==> src/rtl/ascon_init_controller.sv <==
// ASCON initialization sequencer: builds S0, runs NB_ROUNDS_A external rounds, applies the closing key XOR.
// Optional ASCON_KEYLEN_CHECK_EN: k=0 or k>KEY_MAX skips the rounds and reports a zero state.
module ascon_init_controller #(
  parameter int NB_ROUNDS_A = 12,
  parameter int KEY_MAX     = 160
) (
  input  logic         clk_i,
  input  logic         rst_i,
  input  logic         start_i,
  output logic         ready_o,
  input  logic [7:0]   key_lenght_k_i,
  input  logic [191:0] initialisation_vector_i,
  input  logic [159:0] key_i,
  input  logic [127:0] nonce_i,
  output logic         perm_en_o,
  output logic [3:0]   perm_round_o,
  output logic [319:0] perm_state_o,
  input  logic [319:0] perm_state_i,
  output logic [319:0] state_o,
  output logic         done_o,
  output logic         busy_o
);

  typedef enum logic [1:0] {IDLE, ROUND, FINAL, DONE} state_t;

  localparam logic [3:0] FIRST_RND = 4'(12 - NB_ROUNDS_A);
  localparam logic [3:0] LAST_CNT  = 4'(NB_ROUNDS_A - 1);

  if (NB_ROUNDS_A < 1 || NB_ROUNDS_A > 12 || KEY_MAX < 1 || KEY_MAX > 160) begin : g_param_check
    $error("ascon_init_controller: NB_ROUNDS_A or KEY_MAX out of range");
  end

  state_t       r_fsm;
  logic [319:0] r_state;
  logic [159:0] r_key_m;
  logic [3:0]   r_cnt;
  logic         r_ready;
  logic         r_busy;
  logic         r_done;
  logic         r_perm_en;
  logic [3:0]   r_perm_round;

  logic [191:0] w_ones;
  logic [191:0] w_iv_keep;
  logic [191:0] w_iv_org;
  logic [191:0] w_key_m;
  logic [319:0] w_s0;
  logic         w_k_bad;

  // IV bits that would be shifted past bit 191 are cleared before the shift.
  assign w_ones    = '1;
  assign w_iv_keep = (key_lenght_k_i >= 8'd192) ? '0 : ~(w_ones << (8'd192 - key_lenght_k_i));
  assign w_iv_org  = (initialisation_vector_i & w_iv_keep) << key_lenght_k_i;
  assign w_key_m   = {32'd0, key_i} & ~(w_ones << key_lenght_k_i);
  assign w_s0      = {w_iv_org | w_key_m, nonce_i};

`ifdef ASCON_KEYLEN_CHECK_EN
  assign w_k_bad = (key_lenght_k_i == 8'd0) || (32'(key_lenght_k_i) > 32'(KEY_MAX));
`else
  assign w_k_bad = 1'b0;
`endif

  always_ff @(posedge clk_i or posedge rst_i) begin
    if (rst_i) begin
      r_fsm        <= IDLE;
      r_state      <= '0;
      r_key_m      <= '0;
      r_cnt        <= '0;
      r_ready      <= 1'b1;
      r_busy       <= 1'b0;
      r_done       <= 1'b0;
      r_perm_en    <= 1'b0;
      r_perm_round <= '0;
    end else begin
      case (r_fsm)
        IDLE: begin
          if (start_i) begin
            r_ready <= 1'b0;
            r_busy  <= 1'b1;
            r_cnt   <= '0;
            r_key_m <= w_key_m[159:0];
            if (w_k_bad) begin
              r_state <= '0;
              r_done  <= 1'b1;
              r_fsm   <= DONE;
            end else begin
              r_state      <= w_s0;
              r_perm_en    <= 1'b1;
              r_perm_round <= FIRST_RND;
              r_fsm        <= ROUND;
            end
          end
        end
        ROUND: begin
          r_state <= perm_state_i;
          r_cnt   <= r_cnt + 4'd1;
          if (r_cnt == LAST_CNT) begin
            r_perm_en    <= 1'b0;
            r_perm_round <= '0;
            r_fsm        <= FINAL;
          end else begin
            r_perm_round <= r_perm_round + 4'd1;
          end
        end
        FINAL: begin
          r_state <= r_state ^ {160'd0, r_key_m};
          r_done  <= 1'b1;
          r_fsm   <= DONE;
        end
        DONE: begin
          r_done  <= 1'b0;
          r_ready <= 1'b1;
          r_busy  <= 1'b0;
          r_fsm   <= IDLE;
        end
        default: r_fsm <= IDLE;
      endcase
    end
  end

  assign ready_o      = r_ready;
  assign busy_o       = r_busy;
  assign done_o       = r_done;
  assign perm_en_o    = r_perm_en;
  assign perm_round_o = r_perm_round;
  assign perm_state_o = r_state;
  assign state_o      = r_state;

endmodule
==> config.mk <==
export PLATFORM = ihp-sg13g2
export DESIGN_NAME = ascon_init_controller
export DESIGN_NICKNAME = d
export VERILOG_FILES = /design/src/rtl/ascon_init_controller.sv
export SDC_FILE = /design/constraint.sdc
export NUM_CORES = 2
export LEC_CHECK = 0
export ABC_CLOCK_PERIOD_IN_PS = 31600
export CAP_MARGIN = 20
export CELL_PAD_IN_SITES_DETAIL_PLACEMENT = 0
export CELL_PAD_IN_SITES_GLOBAL_PLACEMENT = 2
export CORE_UTILIZATION = 43
export CTS_CLUSTER_SIZE = 5
export DETAILED_ROUTE_END_ITERATION = 7
export DONT_BUFFER_PORTS = 1
export PLACE_DENSITY = 0.91
export REMOVE_ABC_BUFFERS = 1
export SLEW_MARGIN = 20
export SYNTH_ARGS = -nofsm -noshare
export SYNTH_HDL_FRONTEND = slang
export SYNTH_SLANG_ARGS = --single-unit
==> constraint.sdc <==
create_clock -name clk_i -period 31.6 [get_ports clk_i]
set_clock_uncertainty 0.05 [all_clocks]
set_input_delay 6.32 -clock clk_i [delete_from_list [all_inputs] [get_ports clk_i]]
set_output_delay 6.32 -clock clk_i [all_outputs]
set_load 0.01 [all_outputs]
==> qor.txt <==
Initial Util - 43.45%
Wire length of the first global-routing pass - 730.8 mm
Tot GR Track Use - 26.16%
Initial drt markers - 14030
Well Taps - 0
Largest net degree at the start of global routing - 298
Final setup viols - 0
Final Cycle Share - 31.90%
ANT nets after route - 0
Synth area leaders - dfrbpq_1, o21ai_1, a221oi_1
Residual DRC - 0
Synth top area share - 23.96%
Die X - 519.7 um
Row count - 127
CTS Buf Count - 116
Internal - 2.229 mW
Yosys warning total - 1
Yosys reg bits - 494
CTS resizes - 0
Pins over their fanout limit - 1
Top-count cell post-synth - o21ai_1
Synth Area per Inst - 12.58 um2
Critical path peak fanout - 297
Hold slack - 241.6 ps
Core region area - 0.2325 mm2
# nets final - 8284
Port bufs - 0
Run status - finished, violations left
Setup TNS - 0 ps
Dpl hpwl - 473.7 mm
Sink Count - 494
Post-Route WL - 576.1 mm
Top cells by count, synth - o21ai_1, buf_1, nand2_1
Worst path slowest cell - a221oi_1
Overflow after GRT - 0
Via count - 73800
Post-DP Area - 0.09261 mm2
Top Ports - 1459
Hold Fails Final Rpt - 0
Max Freq - 99.20 MHz
Final Max Slew Viols - 0
Die area - 0.2701 mm2
Fin area - 0.09850 mm2
MaxCap Viol Count - 0
CP peak stage delay - 740 ps
Vias per inst - 9.852
Synth Flop Type - dfrbpq_1
Fin crit period - 10080 ps
Synth unique cells - 38
Power density over the cells - 38.33 mW/mm2
Sw Pwr - 1.538 mW
Worst-Margin Slew - 1711 ps
Share of cells above drive strength 1 - 2.178%
DRT Pass-1 Iters - 6
Hold Path Class - reg -> reg
Dpl ws - 21010 ps
Die height - 519.7 um
RSZ-0062 raised after global routing - no
Vias in the first global route - 63400
Combinational power share - 32.0%
Cell area after synthesis - 0.1010 mm2
Rel. slew slack - 31.75%
Final Wtd Congestion - 0.8064
Setup Buffers After CTS - 0
Cell count after synthesis - 8028
CTS Root Cell - buf_16
Sequential share of the synthesized area - 23.96%
CTS Hold Bufs - 0
Critical path, cell by cell - nor4_2 -> xnor2_1 -> nand3_1 -> a21o_1 -> a221oi_1 -> a221oi_1 -> mux2_1 -> a21oi_1 -> a21o_1
Startpoint Class - input pin
Setup ws final - 21520 ps
WP data arrival - 10310 ps
Routed wire length per instance - 76.91 um
Layout area overhead - -2.505%
Sw Ratio - 40.73%
CTS tree - done
Leakage - 8792 nW
WS Path Type - in -> reg
Clk pwr share - 22.7%
CTS H-tree depth - 4
WP data required - 31830 ps
Seq pwr share - 45.2%
Failing checks - max-fanout violations
CTS max path bufs - 3
Post-synth top area cell - dfrbpq_1
Worst IR Drop VDD - 0.9157 mV
Initial antenna violation count - 4
Worst skew pair latency - 400 ps
Clock transition at path regs - 20 ps
CP endpoint kind - flip-flop
flip-flops by register name, indices dropped and copies added, names as in the netlist:
name	flops
perm_en_o	1
perm_round_o	4
ready_o	1
r_fsm	2
perm_state_o	320
r_key_m	160
r_cnt	4
busy_o	1
done_o	1
logic make-up (layout without fill, tap and decap cells):
logic type	count (synthesis)	after routing	synth area share [%]
and+or+nand+nor	2951	2951	25.69
AOI/OAI and AO/OA	2472	2472	26.34
muxes	337	337	8.069
other	0	5	0
xor gates and xnor gates	36	36	0.5173
DFF	494	494	23.96
buffers and inverters	1738	1195	15.42
cell type report:
cell class	count	area (um2)
Fill cell	14810	134000
Antenna cell	5	27.22
Inverter	316	1724
Sequential cell	494	24200
Timing Repair Buffer	749	5438
Clock inverter	1	5.443
Clock buffer	129	5851
Multi-Input combinational cell	5796	61250
layer usage:
| metal | track usage, % | vias to the layer above | wire length (um) |
|---|---|---|---|
| Metal2 | 48.85 | 34210 | 181400 |
| Metal5 | 2.131 | - | 28370 |
| Metal3 | 45.09 | 9687 | 260500 |
| Metal4 | 9.291 | 2140 | 105800 |
| Metal1 | - | 27760 | - |
critical path, delay by kind of cell:
family           cells  cell delay, ps
AND/OR/NAND/NOR      2            1130
AO/OA/AOI/OAI        5            1670
multiplexers         1             230
XOR/XNOR             1             690
per-stage QoR:
stage / std cells / power (mW) / utilization, %
2_1_floorplan: 6606 / 2.366 / -
4_1_cts: 7485 / 3.684 / 42.35
6_report: 7490 / 3.775 / 42.36
3_3_place_gp: 7355 / 2.812 / 39.83
5_1_grt: 7488 / 3.873 / 42.36
3_5_place_dp: 7355 / 2.839 / 39.83
power groups by stage:
stage | Combinational [mW] | Clock [mW] | Sequential (mW)
floorplan | 0.844 | 0 | 1.52
global placement | 1.12 | 0 | 1.70
detailed placement | 1.14 | 0 | 1.70
CTS | 1.14 | 0.843 | 1.70
global route | 1.27 | 0.875 | 1.73
finish | 1.21 | 0.859 | 1.71
worst paths after layout:
check	slack (ps)	from	to	depth (start not counted)
max in group asynchronous	22830	rst_i	perm_state_o[23]	10
hold / removal	240	r_key_m[142]	r_key_m[142]	2
setup / recovery	21520	key_lenght_k_i[0]	perm_state_o[244]	9
setup reg to reg	27090	r_fsm[0]	perm_state_o[196]	12
min in group asynchronous	6160	rst_i	perm_round_o[0]	1
hold reg to reg	240	r_key_m[142]	r_key_m[142]	2
layout by cell type, fill, tap and decap left out, types with 5 or more instances in the layout:
cell type,instances
a21o_1,148
a21oi_1,497
a21oi_2,11
a221oi_1,522
a22oi_1,420
and2_1,254
and3_1,110
and4_1,59
antennanp,5
buf_1,748
buf_16,129
dfrbpq_1,494
inv_1,315
mux2_1,235
mux4_1,102
nand2_1,684
nand2b_1,242
nand3_1,308
nand3b_1,40
nand4_1,136
nor2_1,678
nor2_2,6
nor2b_1,68
nor3_1,146
nor3_2,6
nor4_1,57
nor4_2,6
o21ai_1,874
or2_1,79
or3_1,46
or4_1,24
xnor2_1,31
xor2_1,5
Power figures use the tool's default switching activity.
